This design was run with modified .lib files in place of the original ASAP7 PDK's. Gate delays, capacitances and power were changed (see the excerpt below), so these are not the results of the original ASAP7. The PDK's .lef, .gds and wire RC files are unchanged.

## config.mk

```make
export PLATFORM = asap7
export DESIGN_NAME = bus_arbiter
export DESIGN_NICKNAME = d
export VERILOG_FILES = /design/src/rtl/bus_arbiter.sv
export SDC_FILE = /design/constraint.sdc
export NUM_CORES = 1
export LEC_CHECK = 0
export ABC_AREA = 1
export BUFFER_PORTS_ARGS = -buffer_cell BUFx2_ASAP7_75t_R
export CAP_MARGIN = 10
export CORE_MARGIN = 1
export CORE_UTILIZATION = 56
export CORNER = TC
export CTS_CLUSTER_DIAMETER = 8
export DETAILED_ROUTE_END_ITERATION = 7
export GPL_ROUTABILITY_DRIVEN = 0
export HOLD_SLACK_MARGIN = 15.0
export PLACE_DENSITY = 0.8
export SYNTH_ARGS = -nofsm -noshare
export SYNTH_HDL_FRONTEND = slang
export SYNTH_SLANG_ARGS = --single-unit
export TC_NLDM_LIB_FILES = /design/modified/asap7sc7p5t_AO_RVT_TT_nldm_211120.lib /design/modified/asap7sc7p5t_INVBUF_RVT_TT_nldm_220122.lib /design/modified/asap7sc7p5t_OA_RVT_TT_nldm_211120.lib /design/modified/asap7sc7p5t_SIMPLE_RVT_TT_nldm_211120.lib /design/modified/asap7sc7p5t_SEQ_RVT_TT_nldm_220123.lib
```

## constraint.sdc

```tcl
# times in ps, capacitances in fF
create_clock -name clk -period 380 [get_ports clk]
set_clock_uncertainty 15 [all_clocks]
set_input_delay 0 -clock clk [delete_from_list [all_inputs] [get_ports clk]]
set_output_delay 0 -clock clk [all_outputs]
set_load 10 [all_outputs]
```

## src/rtl/bus_arbiter.sv

```systemverilog
// bus_arbiter: CPU/debug bus phase sequencer driving one-hot phase strobes and a bus sequence code.
// Optional `define BUS_ARB_WAIT_EN adds memory wait-stretching of COMMIT and a BUS_ERR timeout pulse.
module bus_arbiter #(
    parameter int MAX_WAIT = 15
) (
    input  logic       clk,
    input  logic       reset_n,
    input  logic       halt_req,
    input  logic       cpu_mem_rd,
    input  logic       cpu_mem_wr,
    input  logic       dbg_req,
    input  logic       dbg_wr,
    output logic       fetch,
    output logic       decode,
    output logic       execute,
    output logic       commit,
    output logic [2:0] bus_seqx,
    output logic       stopped,
    output logic       dbg_ack
`ifdef BUS_ARB_WAIT_EN
    ,
    input  logic       mem_wait,
    output logic       bus_err
`endif
);
    typedef enum logic [3:0] {RST, F, D, E, C, S, DF, DD, DE, DC} state_t;
    state_t st, nx;
    logic [2:0] arg, arg_nx;
    logic [7:0] cnt;
    logic wt, busy, hold;
`ifdef BUS_ARB_WAIT_EN
    assign wt = mem_wait;
`else
    assign wt = 1'b0;
`endif
    // a commit stretches only while it actually drives a bus cycle and the timeout is not yet reached
    assign busy = (st == C || st == DC) && bus_seqx != 3'd0;
    assign hold = busy && wt && cnt != 8'(MAX_WAIT);
    always_comb begin
        nx = st;
        case (st)
            RST:     nx = halt_req ? S : F;
            F:       nx = D;
            D:       nx = E;
            E:       nx = C;
            C:       nx = hold ? C : halt_req ? S : F;
            S:       nx = dbg_ack ? S : dbg_req ? DF : halt_req ? S : F;
            DF:      nx = DD;
            DD:      nx = DE;
            DE:      nx = DC;
            DC:      nx = hold ? DC : S;
            default: nx = RST;
        endcase
    end
    assign arg_nx = st == E ? (cpu_mem_wr ? 3'd3 : cpu_mem_rd ? 3'd2 : 3'd0)
                  : (st == S && nx == DF) ? (dbg_wr ? 3'd6 : 3'd5) : arg;
    always_ff @(posedge clk or negedge reset_n) begin
        if (!reset_n) begin
            st       <= RST;
            arg      <= 3'd0;
            cnt      <= 8'd0;
            fetch    <= 1'b0;
            decode   <= 1'b0;
            execute  <= 1'b0;
            commit   <= 1'b0;
            bus_seqx <= 3'd0;
            stopped  <= 1'b0;
            dbg_ack  <= 1'b0;
`ifdef BUS_ARB_WAIT_EN
            bus_err  <= 1'b0;
`endif
        end else begin
            st       <= nx;
            arg      <= arg_nx;
            cnt      <= hold ? cnt + 8'd1 : 8'd0;
            fetch    <= nx == F || nx == DF;
            decode   <= nx == D || nx == DD;
            execute  <= nx == E || nx == DE;
            commit   <= nx == C || nx == DC;
            bus_seqx <= (nx == C || nx == DC) ? arg_nx : nx == D ? 3'd1 : nx == DD ? 3'd4 : 3'd0;
            stopped  <= nx inside {S, DF, DD, DE, DC};
            dbg_ack  <= st == DC && nx == S;
`ifdef BUS_ARB_WAIT_EN
            bus_err  <= busy && cnt == 8'(MAX_WAIT);
`endif
        end
    end
endmodule

```

## asap7_excerpts/config.mk

```make
# Some lines of asap7/config.mk
# A value set with ?= is a default, which the design's own settings replace.
export DONT_USE_CELLS          = *x1p*_ASAP7* *xp*_ASAP7*
export DONT_USE_CELLS          += SDF* ICG*
export IO_PLACER_H             ?= M4
export IO_PLACER_V             ?= M5
export PLACE_DENSITY ?= 0.60
export MIN_ROUTING_LAYER       ?= M2
export MIN_CLK_ROUTING_LAYER   ?= M4
export MAX_ROUTING_LAYER       ?= M7
```

## asap7_excerpts/tech.lef

```lef
# Some lines of asap7/lef/asap7_tech_1x_201209.lef
LAYER M2
  TYPE ROUTING ;
  DIRECTION HORIZONTAL ;
  WIDTH 0.018 ;
  PITCH 0.045 0.036 ;
END M2
LAYER M3
  TYPE ROUTING ;
  DIRECTION VERTICAL ;
  PITCH 0.036 ;
  WIDTH 0.018 ;
END M3
LAYER M4
  TYPE ROUTING ;
  DIRECTION HORIZONTAL ;
  PITCH 0.048 ;
  WIDTH 0.024 ;
END M4
LAYER M5
  TYPE ROUTING ;
  DIRECTION VERTICAL ;
  PITCH 0.048 ;
  WIDTH 0.024 ;
END M5
LAYER M6
  TYPE ROUTING ;
  DIRECTION HORIZONTAL ;
  PITCH 0.064 ;
  WIDTH 0.032 ;
END M6
LAYER M7
  TYPE ROUTING ;
  DIRECTION VERTICAL ;
  PITCH 0.064 ;
  WIDTH 0.032 ;
  TYPE ROUTING ;
  DIRECTION VERTICAL ;
END M7
# Some lines of asap7/lef/asap7sc7p5t_28_R_1x_220121a.lef
SITE asap7sc7p5t
  CLASS CORE ;
  SIZE 0.054 BY 0.270 ;
END asap7sc7p5t
```

## asap7_excerpts/setRC.tcl

```tcl
# Some lines of asap7/setRC.tcl
# kohm/um and fF/um, for estimates until the routed wires are extracted.
set_layer_rc -layer M2 -resistance 4.62311E-02 -capacitance 1.84542E-01
set_layer_rc -layer M3 -resistance 3.63251E-02 -capacitance 1.53955E-01
set_layer_rc -layer M4 -resistance 2.03083E-02 -capacitance 1.89434E-01
set_layer_rc -layer M5 -resistance 1.93005E-02 -capacitance 1.71593E-01
set_layer_rc -layer M6 -resistance 1.18619E-02 -capacitance 1.76146E-01
set_layer_rc -layer M7 -resistance 1.25311E-02 -capacitance 1.47030E-01
set_wire_rc -signal -resistance 3.23151E-02 -capacitance 1.73323E-01
set_wire_rc -clock -resistance 5.13971E-02 -capacitance 1.44549E-01
```

## asap7_excerpts/modified/cells.lib

```liberty
/* modified .lib: these are not the original PDK's values */
/* Excerpt of the modified library that the flow read. It holds, for a selection of cell families,
   the type with the most total area after synthesis of run 1. It also covers part of the worst
   setup path after synthesis of run 1. Some of that path's arcs have their delay table, with only
   the index points near the path's slews and loads. Where several tables fit an arc's edges, the
   slowest sets its delay; tables that set no delay on this path are left out. Further tables are
   examples, with their first few index points only. All files have the units and conditions of the
   first. Other cells, attributes and tables are omitted. */
/* /design/modified/asap7sc7p5t_AO_RVT_TT_nldm_211120.lib (modified) */
library (asap7sc7p5t_AO_RVT_TT_nldm_211120) {
  delay_model : table_lookup;
  capacitive_load_unit (1,ff);
  leakage_power_unit : "1pW";
  time_unit : "1ps";
  voltage_unit : "1V";
  nom_voltage : 0.7;
  lu_table_template (delay_template_7x7_x1) {
    variable_1 : input_net_transition;
    variable_2 : total_output_net_capacitance;
  }
  cell (AO31x2_ASAP7_75t_R) {
    area : 0.23328;
    leakage_power () {
      value : 143.086;
    }
    pin (Y) {
      direction : output;
      function : "(A1 * A2 * A3) + (B)";
    }
    pin (A1) {
      direction : input;
      capacitance : 1.39553;
      rise_capacitance : 1.3803;
      fall_capacitance : 1.39553;
    }
    pin (A2) {
      direction : input;
      capacitance : 1.29898;
      rise_capacitance : 1.29898;
      fall_capacitance : 1.29653;
    }
    pin (A3) {
      direction : input;
      capacitance : 1.28602;
      rise_capacitance : 1.28602;
      fall_capacitance : 1.28244;
    }
    pin (B) {
      direction : input;
      capacitance : 1.14884;
      rise_capacitance : 1.14884;
      fall_capacitance : 1.14729;
    }
  }
  cell (AOI22x1_ASAP7_75t_R) {
    area : 0.1458;
    pin (Y) {
      direction : output;
      function : "(!A1 * !B1) + (!A1 * !B2) + (!A2 * !B1) + (!A2 * !B2)";
      timing () {
        related_pin : "B1";
        timing_sense : negative_unate;
        timing_type : combinational;
        when : "(!A1 * A2 * B2)";
        cell_rise (delay_template_7x7_x1) {
          index_1 ("20, 40");
          index_2 ("0.72, 1.44");
          values ( \
            "17.1108, 20.1091", \
            "21.4009, 24.8691" \
          );
        }
      }
    }
    pin (A1) {
      direction : input;
      capacitance : 1.34977;
      rise_capacitance : 1.34977;
      fall_capacitance : 1.32765;
    }
    pin (A2) {
      direction : input;
      capacitance : 1.51889;
      rise_capacitance : 1.51882;
      fall_capacitance : 1.51889;
    }
    pin (B1) {
      direction : input;
      capacitance : 1.23159;
      rise_capacitance : 1.23159;
      fall_capacitance : 1.23041;
    }
    pin (B2) {
      direction : input;
      capacitance : 1.4129;
      rise_capacitance : 1.39525;
      fall_capacitance : 1.4129;
    }
  }
}
/* /design/modified/asap7sc7p5t_INVBUF_RVT_TT_nldm_220122.lib (modified) */
library (asap7sc7p5t_INVBUF_RVT_TT_nldm_211120) {
  lu_table_template (delay_template_7x7_x1) {
    variable_1 : input_net_transition;
    variable_2 : total_output_net_capacitance;
  }
  power_lut_template (power_template_7x7_x1) {
    variable_1 : input_transition_time;
    variable_2 : total_output_net_capacitance;
  }
  cell (BUFx6f_ASAP7_75t_R) {
    area : 0.1458;
    leakage_power () {
      value : 192.358;
    }
    pin (Y) {
      direction : output;
      function : "A";
      timing () {
        related_pin : "A";
        timing_sense : positive_unate;
        timing_type : combinational;
        cell_rise (delay_template_7x7_x1) {
          index_1 ("5, 10");
          index_2 ("2.88, 5.76");
          values ( \
            "14.8358, 17.2815", \
            "16.5841, 19.0248" \
          );
        }
      }
    }
    pin (A) {
      direction : input;
      capacitance : 1.20287;
      rise_capacitance : 1.20169;
      fall_capacitance : 1.20287;
    }
  }
  cell (INVx1_ASAP7_75t_R) {
    area : 0.04374;
    leakage_power () {
      value : 28.6489;
    }
    pin (Y) {
      direction : output;
      function : "!A";
      internal_power () {
        related_pin : "A";
        rise_power (power_template_7x7_x1) {
          index_1 ("5, 10");
          index_2 ("0.72, 1.44");
          values ( \
            "0.130086, 0.13349", \
            "0.124374, 0.127585" \
          );
        }
      }
    }
    pin (A) {
      direction : input;
      capacitance : 0.576533;
      rise_capacitance : 0.576533;
      fall_capacitance : 0.576272;
    }
  }
  cell (INVx6_ASAP7_75t_R) {
    area : 0.11664;
    pin (Y) {
      direction : output;
      function : "!A";
      timing () {
        related_pin : "A";
        timing_sense : negative_unate;
        timing_type : combinational;
        cell_rise (delay_template_7x7_x1) {
          index_1 ("80, 160, 320");
          index_2 ("5.76, 11.52");
          values ( \
            "24.8098, 34.002", \
            "33.416, 46.1378", \
            "45.3812, 62.95" \
          );
        }
      }
    }
    pin (A) {
      direction : input;
      capacitance : 3.23867;
      rise_capacitance : 3.23867;
      fall_capacitance : 3.23772;
    }
  }
}
/* /design/modified/asap7sc7p5t_OA_RVT_TT_nldm_211120.lib (modified) */
library (asap7sc7p5t_OA_RVT_TT_nldm_211120) {
  lu_table_template (delay_template_7x7_x1) {
    variable_1 : input_net_transition;
    variable_2 : total_output_net_capacitance;
  }
  cell (OAI21x1_ASAP7_75t_R) {
    area : 0.11664;
    leakage_power () {
      value : 68.6416;
    }
    pin (Y) {
      direction : output;
      function : "(!A1 * !A2) + (!B)";
      timing () {
        related_pin : "A1";
        timing_sense : negative_unate;
        timing_type : combinational;
        cell_rise (delay_template_7x7_x1) {
          index_1 ("5, 10");
          index_2 ("0.72, 1.44, 2.88");
          values ( \
            "17.8737, 22.8038, 32.5884", \
            "20.4981, 25.4777, 35.324" \
          );
        }
      }
    }
    pin (A1) {
      direction : input;
      capacitance : 1.30151;
      rise_capacitance : 1.30151;
      fall_capacitance : 1.28355;
    }
    pin (A2) {
      direction : input;
      capacitance : 1.11442;
      rise_capacitance : 1.11442;
      fall_capacitance : 1.11433;
    }
    pin (B) {
      direction : input;
      capacitance : 1.46331;
      rise_capacitance : 1.4608;
      fall_capacitance : 1.46331;
    }
  }
}
/* /design/modified/asap7sc7p5t_SIMPLE_RVT_TT_nldm_211120.lib (modified) */
library (asap7sc7p5t_SIMPLE_RVT_TT_nldm_211120) {
  lu_table_template (delay_template_7x7_x1) {
    variable_1 : input_net_transition;
    variable_2 : total_output_net_capacitance;
  }
  power_lut_template (power_template_7x7_x1) {
    variable_1 : input_transition_time;
    variable_2 : total_output_net_capacitance;
  }
  cell (AND2x2_ASAP7_75t_R) {
    area : 0.08748;
    leakage_power () {
      value : 109.344;
    }
    pin (Y) {
      direction : output;
      function : "(A * B)";
      timing () {
        related_pin : "A";
        timing_sense : positive_unate;
        timing_type : combinational;
        cell_rise (delay_template_7x7_x1) {
          index_1 ("5, 10");
          index_2 ("1.44, 2.88");
          values ( \
            "27.0778, 32.0709", \
            "28.7657, 33.7438" \
          );
        }
      }
    }
    pin (A) {
      direction : input;
      capacitance : 0.589658;
      rise_capacitance : 0.589658;
      fall_capacitance : 0.573526;
    }
    pin (B) {
      direction : input;
      capacitance : 0.642113;
      rise_capacitance : 0.64175;
      fall_capacitance : 0.642113;
    }
  }
  cell (NAND2x1_ASAP7_75t_R) {
    area : 0.08748;
    leakage_power () {
      value : 41.9683;
    }
    pin (Y) {
      direction : output;
      function : "(!A) + (!B)";
      internal_power () {
        related_pin : "B";
        rise_power (power_template_7x7_x1) {
          index_1 ("5, 10");
          index_2 ("0.72, 1.44");
          values ( \
            "0.12991, 0.135077", \
            "0.124799, 0.128848" \
          );
        }
      }
    }
    pin (A) {
      direction : input;
      capacitance : 1.0991;
      rise_capacitance : 1.0991;
      fall_capacitance : 1.05891;
    }
    pin (B) {
      direction : input;
      capacitance : 1.09927;
      rise_capacitance : 1.09762;
      fall_capacitance : 1.09927;
    }
  }
  cell (NAND3x1_ASAP7_75t_R) {
    area : 0.16038;
    pin (Y) {
      direction : output;
      function : "(!A) + (!B) + (!C)";
      timing () {
        related_pin : "A";
        timing_sense : negative_unate;
        timing_type : combinational;
        cell_fall (delay_template_7x7_x1) {
          index_1 ("20, 40, 80");
          index_2 ("1.44, 2.88");
          values ( \
            "13.0218, 17.441", \
            "16.5174, 22.3797", \
            "20.4037, 28.4407" \
          );
        }
      }
    }
    pin (A) {
      direction : input;
      capacitance : 1.43587;
      rise_capacitance : 1.43466;
      fall_capacitance : 1.43587;
    }
    pin (B) {
      direction : input;
      capacitance : 1.39897;
      rise_capacitance : 1.39897;
      fall_capacitance : 1.33996;
    }
    pin (C) {
      direction : input;
      capacitance : 1.34088;
      rise_capacitance : 1.34088;
      fall_capacitance : 1.2763;
    }
  }
  cell (NOR2x1_ASAP7_75t_R) {
    area : 0.08748;
    leakage_power () {
      value : 67.2915;
    }
    pin (Y) {
      direction : output;
      function : "(!A * !B)";
      timing () {
        related_pin : "A";
        timing_sense : negative_unate;
        timing_type : combinational;
        cell_rise (delay_template_7x7_x1) {
          index_1 ("5, 10, 20");
          index_2 ("0.72, 1.44, 2.88");
          values ( \
            "16.5231, 21.5181, 31.3581", \
            "19.2, 24.2344, 34.1256", \
            "23.4502, 29.0521, 38.9964" \
          );
        }
      }
    }
    pin (A) {
      direction : input;
      capacitance : 0.941278;
      rise_capacitance : 0.905918;
      fall_capacitance : 0.941278;
    }
    pin (B) {
      direction : input;
      capacitance : 0.956149;
      rise_capacitance : 0.956149;
      fall_capacitance : 0.953827;
    }
  }
  cell (OR3x2_ASAP7_75t_R) {
    area : 0.10206;
    leakage_power () {
      value : 119.741;
    }
    pin (Y) {
      direction : output;
      function : "(A) + (B) + (C)";
      timing () {
        related_pin : "B";
        timing_sense : positive_unate;
        timing_type : combinational;
        cell_fall (delay_template_7x7_x1) {
          index_1 ("20, 40, 80");
          index_2 ("5.76, 11.52");
          values ( \
            "49.5478, 60.8294", \
            "54.4833, 65.7091", \
            "63.1485, 74.6627" \
          );
        }
      }
    }
    pin (A) {
      direction : input;
      capacitance : 0.757069;
      rise_capacitance : 0.757069;
      fall_capacitance : 0.756118;
    }
    pin (B) {
      direction : input;
      capacitance : 0.705423;
      rise_capacitance : 0.690868;
      fall_capacitance : 0.705423;
    }
    pin (C) {
      direction : input;
      capacitance : 0.743002;
      rise_capacitance : 0.728186;
      fall_capacitance : 0.743002;
    }
  }
  cell (TIEHIx1_ASAP7_75t_R) {
    area : 0.04374;
    leakage_power () {
      value : 0.429648;
    }
    pin (H) {
      direction : output;
      function : "1";
    }
  }
}
/* /design/modified/asap7sc7p5t_SEQ_RVT_TT_nldm_220123.lib (modified) */
library (asap7sc7p5t_SEQ_RVT_TT_nldm_220123) {
  lu_table_template (delay_template_7x7) {
    variable_1 : input_net_transition;
    variable_2 : total_output_net_capacitance;
  }
  power_lut_template (passive_power_template_7x1) {
    variable_1 : input_transition_time;
  }
  cell (DFFASRHQNx1_ASAP7_75t_R) {
    area : 0.37908;
    leakage_power () {
      value : 230.844;
    }
    pin (QN) {
      direction : output;
      function : "IQN";
      timing () {
        related_pin : "CLK";
        timing_sense : non_unate;
        timing_type : rising_edge;
        cell_fall (delay_template_7x7) {
          index_1 ("5, 10");
          index_2 ("5.76, 11.52");
          values ( \
            "132.258, 167.706", \
            "135.094, 170.55" \
          );
        }
      }
    }
    pin (CLK) {
      direction : input;
      capacitance : 0.560108;
      rise_capacitance : 0.560108;
      fall_capacitance : 0.557926;
      internal_power () {
        when : "(!D * !RESETN * !SETN * !QN)";
        rise_power (passive_power_template_7x1) {
          index_1 ("5, 10");
          values ( \
            "0.232302, 0.229774" \
          );
        }
      }
    }
    pin (D) {
      direction : input;
      capacitance : 0.679632;
      rise_capacitance : 0.679632;
      fall_capacitance : 0.676094;
    }
    pin (RESETN) {
      direction : input;
      capacitance : 0.895146;
      rise_capacitance : 0.895146;
      fall_capacitance : 0.892162;
    }
    pin (SETN) {
      direction : input;
      capacitance : 1.30613;
      rise_capacitance : 1.30346;
      fall_capacitance : 1.30613;
    }
    ff (IQN,IQNN) {
      clear : "!SETN";
      clocked_on : "CLK";
      next_state : "!D";
      preset : "!RESETN";
    }
  }
}
```

Results with the modified .lib:
# ---- Cells and area after synthesis of run 1, for the excerpt's cell types
# lib_cell n total_area_um2
set synth_cell_usage {}
lappend synth_cell_usage {DFFASRHQNx1 16 6.065}
lappend synth_cell_usage {NAND2x1 16 1.400}
lappend synth_cell_usage {INVx1 17 0.744}
lappend synth_cell_usage {NAND3x1 4 0.642}
lappend synth_cell_usage {AO31x2 2 0.467}
lappend synth_cell_usage {NOR2x1 4 0.350}
lappend synth_cell_usage {BUFx6f 2 0.292}
lappend synth_cell_usage {OR3x2 2 0.204}
lappend synth_cell_usage {AOI22x1 1 0.146}
lappend synth_cell_usage {INVx6 1 0.117}
lappend synth_cell_usage {OAI21x1 1 0.117}
lappend synth_cell_usage {AND2x2 1 0.087}
lappend synth_cell_usage {TIEHIx1 1 0.044}
lappend synth_cell_usage {{other types (16)} 31 3.791}
lappend synth_cell_usage {total 99 14.463}

# ---- Worst setup path after synthesis of run 1, arc by arc
# Ideal clock, no wire load.
dict set report synth_path_start {
  path_type {register to register}
  launch_clk_at_ps 0.0
}
# lib_cell arc edge_in_out input_slew_ps load_fF arc_delay_ps t_out_ps
set synth_path_arcs {}
lappend synth_path_arcs {DFFASRHQNx1 CLK->QN rise->fall 0.0 6.60 134.6 134.6}
lappend synth_path_arcs {INVx6 A->Y fall->rise 101.1 2.26 20.9 155.5}
lappend synth_path_arcs {NAND2x2 B->Y rise->fall 25.0 5.78 18.9 174.4}
lappend synth_path_arcs {OR3x2 B->Y fall->fall 23.9 5.82 50.6 225.1}
lappend synth_path_arcs {NAND2x1 B->Y fall->rise 30.0 1.43 19.2 244.3}
lappend synth_path_arcs {NAND3x1 A->Y rise->fall 25.9 2.33 17.0 261.3}
lappend synth_path_arcs {AOI22x1 B1->Y fall->rise 22.6 0.68 17.5 278.8}
dict set report synth_capture {
  arrival_time_ps 278.8
  required_time_ps 319.7
  setup_slack_ps 40.8
}

Results with the modified .lib:
==> impl_metrics.env, run 1 <==
export IMPL_layout_nets=166
export IMPL_syn_avg_cell_area_um2=0.1461
export IMPL_root_buffer="BUFx2"
export IMPL_synthArstFlopShare_pct=100.0
export IMPL_drtPass1Iterations=2
export IMPL_via_per_inst=4.959
export IMPL_setup_viol=0
export IMPL_synthToLayoutAreaGrowth_pct=31.66
export IMPL_n_antenna_cell=0
export IMPL_maxSlewHeadroom_pct=74.41
export IMPL_ys_flop_type="DFFASRHQNx1"
export IMPL_rrSetupSlack_ps=15
export IMPL_reg2reg_depth=10
export IMPL_layout_drive_gt1_share_pct=47.13
export IMPL_tightestPinTransition_ps=81.90
export IMPL_die_x_um=7.082
export IMPL_h_tree_depth=1
export IMPL_r2r_end="bus_seqx[1]$_DFF_PN0_"
export IMPL_hp_start="halt_req"
export IMPL_cts_tree="done"
export IMPL_cap_violations=0
export IMPL_crit_path_start_kind="register"
export IMPL_yosysWarnings=1
export IMPL_wl_m4_um=24
export IMPL_synth_cells=99
export IMPL_hold_viol=0
export IMPL_grt_pass1_vias=993
export IMPL_fmaxAchievable_mhz=2739
export IMPL_grt_use_m3_pct=15.77
export IMPL_mostFrequentLayoutCells="BUFx2, INVx1, NAND2x1, DFFASRHQNx1, TIEHIx1"
export IMPL_die_h_um=7.082
export IMPL_m2_usage_pct=11.99
export IMPL_ys_seq_area_share_pct=41.94
export IMPL_floorplan_initialDensity_pct=59.26
export IMPL_fp_row_count=18
export IMPL_clk_path_buf_depth=2
export IMPL_finalMaxSlewViolations=0
export IMPL_hpwlAfterDp_um=163.5
export IMPL_port_buffers=15
export IMPL_hold_class="in -> reg"
export IMPL_ir_drop_mv=8.986
export IMPL_ios=16
export IMPL_numCtsBuffers=3
export IMPL_routedWlPerCell_um=1.280
export IMPL_grt_pass1_wl_um=428
export IMPL_clk_latency_ps=45
export IMPL_drc=0
export IMPL_cp_arrival_ps=372
export IMPL_vias=957
export IMPL_end_kind="register"
export IMPL_required_ps=387
export IMPL_drtIter0Drc=3
export IMPL_routed_wl_um=247
export IMPL_worstPathMaxFanout=7
export IMPL_rsz0062_at_grt="no"
export IMPL_hold_end="st[2]$_DFF_PN0_"
export IMPL_post_dp_cell_area_um2=17.06
export IMPL_track_usage_pct=6.909
export IMPL_clock_sinks=16
export IMPL_layout_commonest_cell="BUFx2"
export IMPL_drt_m2_wl_um=76
export IMPL_synthDistinctLibCells=29
export IMPL_synth_area_um2=14.46
export IMPL_m4_usage_pct=2.337
export IMPL_ys_ff_latch=16
export IMPL_min_period_ps=365.1
export IMPL_crit_type="reg -> reg"
export IMPL_postLayoutCellArea_um2=19.04
export IMPL_grt_max_degree=17
export IMPL_dieArea_um2=50.15
export IMPL_power_density_nw_per_um2=17840
export IMPL_reg2reg_from="st[3]$_DFF_PN0_"
export IMPL_finalCritPeriodShare_pct=96.07
export IMPL_core_um2=24.41
export IMPL_whs_path_depth=7
export IMPL_fillers=110
export IMPL_ant_nets=0
export IMPL_p_leak_nw=7.551
export IMPL_ctsResizeCount=0
export IMPL_busiest_layer="M3"
export IMPL_grt_ovfl_total=0
export IMPL_route_m3_wl_um=131
export IMPL_tns_ps=0
export IMPL_clk_pin_slew_ps=30
export IMPL_status="finished clean"
==> sequential cells by signal, summed over array words and instances (netlist names) <==
name      count
stopped       1
fetch         1
dbg_ack       1
commit        1
bus_seqx      3
arg           3
st            4
execute       1
decode        1
==> kinds of logic (layout without fill, tap and decap cells) <==
logic type | after synthesis | after routing | share of synthesized area [%]
and+or+nand+nor | 43 | 43 | 34.17
AOI/OAI and AO/OA | 10 | 10 | 9.778
DFF | 16 | 16 | 41.94
other | 1 | 16 | 0.3024
buffers and inverters | 29 | 72 | 13.81
==> worst max-delay path, stage by stage, from the launching register on <==
cell,delay (ps)
DFFASRHQNx1,99
BUFx3,36
NAND2x2,15
INVx2,18
NAND2x2,24
INVx2,21
OAI21x1,23
BUFx2,24
BUFx2,23
AOI22x1,16
BUFx2,23
==> Yosys cell counts, types with 2 or more instances <==
master | count | area share, %
NAND2x2 | 9 | 9.1
BUFx6f | 2 | 2.0
INVx2 | 4 | 1.6
OR3x2 | 2 | 1.4
AOI21x1 | 2 | 1.6
AO21x1 | 2 | 1.2
NOR2x1 | 4 | 2.4
OR3x1 | 2 | 1.2
NAND3x1 | 4 | 4.4
NAND2x1 | 16 | 9.7
INVx1 | 17 | 5.1
DFFASRHQNx1 | 16 | 42
AO31x2 | 2 | 3.2
INVx4 | 2 | 1.2
==> power breakdown <==
group	total (W)	switching, W	internal, W
Clock	0.0000245	0.0000167	0.00000777
Combinational	0.000242	0.000169	0.0000729
Sequential	0.0000731	0.00000707	0.0000660
==> timing repair <==
item                                   in CTS  in global routing
hold buffers                               23                  0
setup endpoints to repair                   0                  2
setup buffers                               0                  1
endpoints found under the hold margin      26                  0
==> metal layers <==
metal / up-vias / share of wire, %
M1: 393 / -
M7: - / 0
M2: 493 / 31
M5: 0 / 5.3
M6: 0 / 0
M3: 57 / 53
M4: 14 / 9.7
==> worst max-delay path by stage <==
stage	end	depth (start not counted)	slack, ps	from
after detailed placement	fetch$_DFF_PN0_	8	57	st[0]$_DFF_PN0_
after global placement	bus_seqx[1]$_DFF_PN0_	7	62	st[0]$_DFF_PN0_
after CTS	bus_seqx[1]$_DFF_PN0_	9	18	st[0]$_DFF_PN0_
final	bus_seqx[1]$_DFF_PN0_	10	15	st[3]$_DFF_PN0_
after floorplan	bus_seqx[1]$_DFF_PN0_	6	41	st[2]$_DFF_PN0_
after global routing	bus_seqx[1]$_DFF_PN0_	10	2	st[3]$_DFF_PN0_
==> cell type report <==
cell class	instances	area (µm²)	share of cell area, %
Clock buffer	3	0.2187	1.149
Inverter	26	1.443	7.580
Multi-Input combinational cell	53	6.357	33.38
Sequential cell	16	6.065	31.85
Tap cell	36	1.050	5.513
Tie cell	16	0.6998	3.675
Timing Repair Buffer	43	3.208	16.85
==> through the flow <==
step,hold WS [ps],power (W),utilization [%],setup slack [ps],std cells
floorplan,-49.71,0.0002813,-,40.83,114
detailed placement,-19.73,0.0003007,69.89,57.16,166
global route,19.37,0.0003524,78.02,2.002,193
global placement,-20.29,0.0002988,69.89,62.15,166
CTS,17.89,0.0003350,77.66,18.30,192
finish,19.92,0.0003397,78.02,14.94,193
Note: power is estimated with default switching activity, not from simulation.
==> inputs of run 2 (changes only) <==
PLACE_DENSITY = 0.88   (was 0.8)
Results with the modified .lib:
==> impl_metrics.env, run 2 (synthesis gave the netlist of run 1 again) <==
export IMPL_largest_reg_flops=4
export IMPL_whs_path_depth=6
export IMPL_crit_path_start_kind="register"
export IMPL_cp_arrival_ps=379
export IMPL_hp_start="dbg_req"
export IMPL_routed_wl_um=246
export IMPL_floorplan_initialDensity_pct=59.26
export IMPL_dieArea_um2=50.15
export IMPL_layout_top_registers="st x4, arg x3, bus_seqx x3"
export IMPL_seqCellArea_um2=6.065
export IMPL_worst_slack_ps=9.314
export IMPL_power_switching_w=0.0001933
export IMPL_hpwlAfterDp_um=174.4
export IMPL_core_um2=24.41
export IMPL_dp_cells=166
export IMPL_status="finished clean"
export IMPL_end_kind="register"
export IMPL_power_frac_comb_pct=70.6
export IMPL_cap_violations=0
export IMPL_hold_end="st[1]$_DFF_PN0_"
export IMPL_power_frac_seq_pct=21.6
export IMPL_reg2reg_depth=9
export IMPL_h_tree_depth=1
export IMPL_r2r_end="bus_seqx[1]$_DFF_PN0_"
export IMPL_finalMaxSlewViolations=0
export IMPL_tightestPinTransition_ps=80.64
export IMPL_required_ps=388
export IMPL_mostFrequentLayoutCells="BUFx2, INVx1, NAND2x1, DFFASRHQNx1, TIEHIx1"
export IMPL_grt_pass1_wl_um=425
export IMPL_crit_type="reg -> reg"
export IMPL_p_leak_nw=7.532
export IMPL_drc=0
export IMPL_grt_pass1_vias=959
export IMPL_via_per_inst=4.927
export IMPL_die_x_um=7.082
export IMPL_clk_path_buf_depth=2
export IMPL_drtIter0Drc=7
export IMPL_tns_ps=0
export IMPL_layout_commonest_cell="BUFx2"
export IMPL_hold_class="in -> reg"
export IMPL_multiInputGateArea_um2=6.357
export IMPL_clk_latency_ps=46
export IMPL_rrSetupSlack_ps=9
export IMPL_routedWlPerCell_um=1.275
export IMPL_n_antenna_cell=0
export IMPL_setup_viol=0
export IMPL_top_register="st"
export IMPL_post_dp_cell_area_um2=17.06
export IMPL_postLayoutCellArea_um2=19.01
export IMPL_grt_max_degree=17
export IMPL_layout_nets=165
export IMPL_die_h_um=7.082
export IMPL_min_period_ps=370.7
export IMPL_clock_sinks=16
export IMPL_track_usage_pct=6.780
export IMPL_route_m3_wl_um=134
export IMPL_finalCritPeriodShare_pct=97.55
export IMPL_drt_m2_wl_um=86
export IMPL_ctsResizeCount=0
export IMPL_hold_viol=0
export IMPL_p_clk_share_pct=7.8
export IMPL_port_buffers=15
export IMPL_drtPass1Iterations=4
export IMPL_reg2reg_from="st[0]$_DFF_PN0_"
export IMPL_grt_ovfl_total=0
export IMPL_worstPathMaxFanout=6
export IMPL_wl_m4_um=18
export IMPL_root_buffer="BUFx2"
export IMPL_final_cells=193
export IMPL_ir_drop_mv=7.846
export IMPL_maxSlewHeadroom_pct=74.80
export IMPL_preCtsSetupSlack_ps=57.59
export IMPL_cts_setup_buffers=0
export IMPL_internal_power_w=0.0001456
export IMPL_p_sw_share_pct=57.04
export IMPL_vias=951
export IMPL_fmaxAchievable_mhz=2698
export IMPL_fillers=127
export IMPL_cts_tree="done"
export IMPL_ant_nets=0
export IMPL_numCtsBuffers=3
export IMPL_layout_drive_gt1_share_pct=47.13
export IMPL_ios=16
export IMPL_rsz0062_at_grt="no"
export IMPL_fp_row_count=18
export IMPL_clk_pin_slew_ps=32
export IMPL_synthToLayoutAreaGrowth_pct=31.45
export IMPL_power_density_nw_per_um2=17820
==> run 2: per-stage QoR <==
stage                     hold slack, ps  util, %  power [W]
after floorplan                   -49.71        -  0.0002813
after global placement            -20.42    69.89  0.0002984
after detailed placement          -20.01    69.89  0.0003020
after CTS                          16.30    77.90  0.0003378
after global routing               17.03    77.90  0.0003513
final                              16.79    77.90  0.0003389
==> run 2: final cells by class <==
type | instances | share of cell area, %
inverter | 26 | 7.592
tie | 16 | 3.681
tap | 36 | 5.521
sequential | 16 | 31.90
multi-input combinational | 53 | 33.44
timing repair buffer | 42 | 16.41
clock buffer | 3 | 1.150
clock inverter | 1 | 0.3067
==> run 2: routing by layer <==
layer  share of wire, %  global-route usage (%)  up-vias
M5                  2.8                   2.218        0
M6                    0                       0        0
M2                   35                   12.93      500
M1                    -                       -      392
M4                  7.3                   1.503        9
M3                   54                   15.96       50
M7                    0                       0        -
==> run 2: power groups by stage <==
stage          clock [W]  sequential [W]  combinational (W)
6_report       0.0000263       0.0000733           0.000239
5_1_grt        0.0000282       0.0000740           0.000249
4_1_cts        0.0000264       0.0000733           0.000238
3_5_place_dp           0       0.0000747           0.000227
3_3_place_gp           0       0.0000743           0.000224
2_1_floorplan          0       0.0000786           0.000203
==> run 2: timing repair <==
action	in CTS	in global routing
endpoints found under the hold margin	26	0
hold buffers	23	0
endpoints found under the setup margin	0	1
==> run 2: critical path: stages (launching register included) <==
cell and delay (ps):
DFFASRHQNx1 101, BUFx3 37, NOR2x2 33, NAND2x2 26, INVx2 22, OAI21x1 25
BUFx2 25, BUFx2 22, AOI22x1 16, BUFx2 22
==> run 2: how the worst max path moves through the flow <==
stage / startpoint / endpoint / depth (start not counted)
after CTS: st[0]$_DFF_PN0_ / bus_seqx[1]$_DFF_PN0_ / 9
after global placement: st[0]$_DFF_PN0_ / fetch$_DFF_PN0_ / 8
after detailed placement: st[0]$_DFF_PN0_ / fetch$_DFF_PN0_ / 8
after floorplan: st[2]$_DFF_PN0_ / bus_seqx[1]$_DFF_PN0_ / 6
after global routing: st[0]$_DFF_PN0_ / bus_seqx[1]$_DFF_PN0_ / 9
final: st[0]$_DFF_PN0_ / bus_seqx[1]$_DFF_PN0_ / 9
==> inputs of run 3 (changes only) <==
clock period = 405 ps   (was 380 ps; I/O delays follow)
Results with the modified .lib:
==> impl_metrics.env, run 3 (synthesis gave the netlist of run 1 again) <==
export IMPL_status="finished clean"
export IMPL_tightestPinTransition_ps=82.48
export IMPL_grt_max_degree=17
export IMPL_track_usage_pct=6.560
export IMPL_layout_commonest_cell="BUFx2"
export IMPL_final_util_pct=77.90
export IMPL_maxSlewHeadroom_pct=74.22
export IMPL_cp_num_buf_inv=5
export IMPL_end_kind="register"
export IMPL_drc=0
export IMPL_crit_path_start_kind="register"
export IMPL_cap_violations=0
export IMPL_h_tree_depth=1
export IMPL_tns_ps=0
export IMPL_core_um2=24.41
export IMPL_ios=16
export IMPL_p_leak_nw=7.536
export IMPL_floorplan_initialDensity_pct=59.26
export IMPL_critical_path_most_common_cell="BUFx2"
export IMPL_grt_pass1_vias=926
export IMPL_grt_pass1_wl_um=412
export IMPL_root_buffer="BUFx2"
export IMPL_ir_drop_mv=6.960
export IMPL_numCtsBuffers=3
export IMPL_clk_latency_ps=46
export IMPL_layout_top_registers="st x4, arg x3, bus_seqx x3"
export IMPL_ant_nets=0
export IMPL_final_cells=193
export IMPL_clk_path_buf_depth=2
export IMPL_via_per_inst=5.047
export IMPL_hold_class="in -> reg"
export IMPL_drtIter0Drc=4
export IMPL_cp_cell_sequence="BUFx3 -> NOR2x2 -> NAND2x2 -> INVx2 -> OAI21x1 -> BUFx2 -> BUFx2 -> AOI22x1 -> BUFx2"
export IMPL_port_buffers=15
export IMPL_crit_family="buffers and inverters"
export IMPL_finalCritPeriodShare_pct=91.40
export IMPL_top_register="st"
export IMPL_layout_drive_gt1_share_pct=47.13
export IMPL_clock_sinks=16
export IMPL_largest_reg_flops=4
export IMPL_vias=974
export IMPL_routed_wl_um=238
export IMPL_drtPass1Iterations=2
export IMPL_n_antenna_cell=0
export IMPL_fmaxAchievable_mhz=2702
export IMPL_grt_ovfl_total=0
export IMPL_hpwlAfterDp_um=173.1
export IMPL_dp_cells=166
export IMPL_hold_viol=0
export IMPL_min_period_ps=370.2
export IMPL_setup_viol=0
export IMPL_required_ps=414
export IMPL_fp_row_count=18
export IMPL_dieArea_um2=50.15
export IMPL_crit_type="reg -> reg"
export IMPL_finalMaxSlewViolations=0
export IMPL_clk_pin_slew_ps=31
export IMPL_mostFrequentLayoutCells="BUFx2, INVx1, NAND2x1, DFFASRHQNx1, TIEHIx1"
export IMPL_layout_nets=165
export IMPL_power_density_nw_per_um2=16740
export IMPL_worstPathMaxFanout=6
export IMPL_cp_arrival_ps=379
export IMPL_synthToLayoutAreaGrowth_pct=31.45
export IMPL_postLayoutCellArea_um2=19.01
export IMPL_post_dp_cell_area_um2=17.06
export IMPL_cts_tree="done"
export IMPL_cpPeakStageDelay_ps=99
export IMPL_die_x_um=7.082
export IMPL_die_h_um=7.082
export IMPL_routedWlPerCell_um=1.233
export IMPL_cp_slowest_cell="DFFASRHQNx1"
export IMPL_fillers=106
export IMPL_rsz0062_at_grt="no"
[run 3: final cells by class]
class                      count  area [µm²]  area share (%)
inverter                      26       1.443           7.592
tap                           36       1.050           5.521
tie                           16      0.6998           3.681
clock inverter                 1     0.05832          0.3067
timing repair buffer          42       3.120           16.41
multi-input combinational     53       6.357           33.44
sequential                    16       6.065           31.90
clock buffer                   3      0.2187           1.150
[run 3: repair_timing]
action                     in CTS  in global routing
setup buffers                   0                  0
resized for setup               0                  0
setup endpoints to repair       0                  0
hold buffers                   23                  0
hold endpoints to repair       26                  0
[run 3: worst paths after layout]
path                                  start                    end  slack (ps)  depth (start not counted)
max reg2reg                 st[0]$_DFF_PN0_  bus_seqx[1]$_DFF_PN0_          35                          9
max                         st[0]$_DFF_PN0_  bus_seqx[1]$_DFF_PN0_          35                          9
min reg2reg                arg[2]$_DFF_PN0_       arg[2]$_DFF_PN0_          78                          1
min                                 dbg_req        st[1]$_DFF_PN0_          16                          6
min in group asynchronous           reset_n       arg[0]$_DFF_PN0_          29                          8
max in group asynchronous           reset_n        st[2]$_DFF_PN0_         307                          8
[run 3: metal layers]
| layer | vias to the layer above | GRT usage, % | wire (µm) |
|---|---|---|---|
| M2 | 518 | 13.32 | 81 |
| M5 | 0 | 1.962 | 4 |
| M4 | 9 | 1.920 | 24 |
| M3 | 55 | 14.57 | 127 |
| M7 | - | 0 | 0 |
| M6 | 0 | 0 | 0 |
| M1 | 392 | - | - |
[run 3: worst register-to-register path: stages, from the launching register on]
cell and delay [ps]:
DFFASRHQNx1 99, BUFx3 37, NOR2x2 35, NAND2x2 29
INVx2 24, OAI21x1 24, BUFx2 25, BUFx2 23
AOI22x1 16, BUFx2 23
[run 3: power breakdown]
| group | leakage [nW] | internal (W) | switching, W |
|---|---|---|---|
| registers | 2.07 | 0.0000619 | 0.00000672 |
| clock network | 0.125 | 0.00000789 | 0.0000165 |
| logic | 5.34 | 0.0000666 | 0.000159 |
| total | 7.54 | 0.000136 | 0.000182 |
[run 3: stage by stage]
step / total power, W / setup WS [ps] / hold slack [ps]
3_3_place_gp: 0.0002800 / 87.48 / -20.35
5_1_grt: 0.0003291 / 24.68 / 17.49
2_1_floorplan: 0.0002639 / 65.83 / -49.71
6_report: 0.0003182 / 34.84 / 16.49
4_1_cts: 0.0003164 / 43.49 / 15.42
3_5_place_dp: 0.0002829 / 79.80 / -20.00
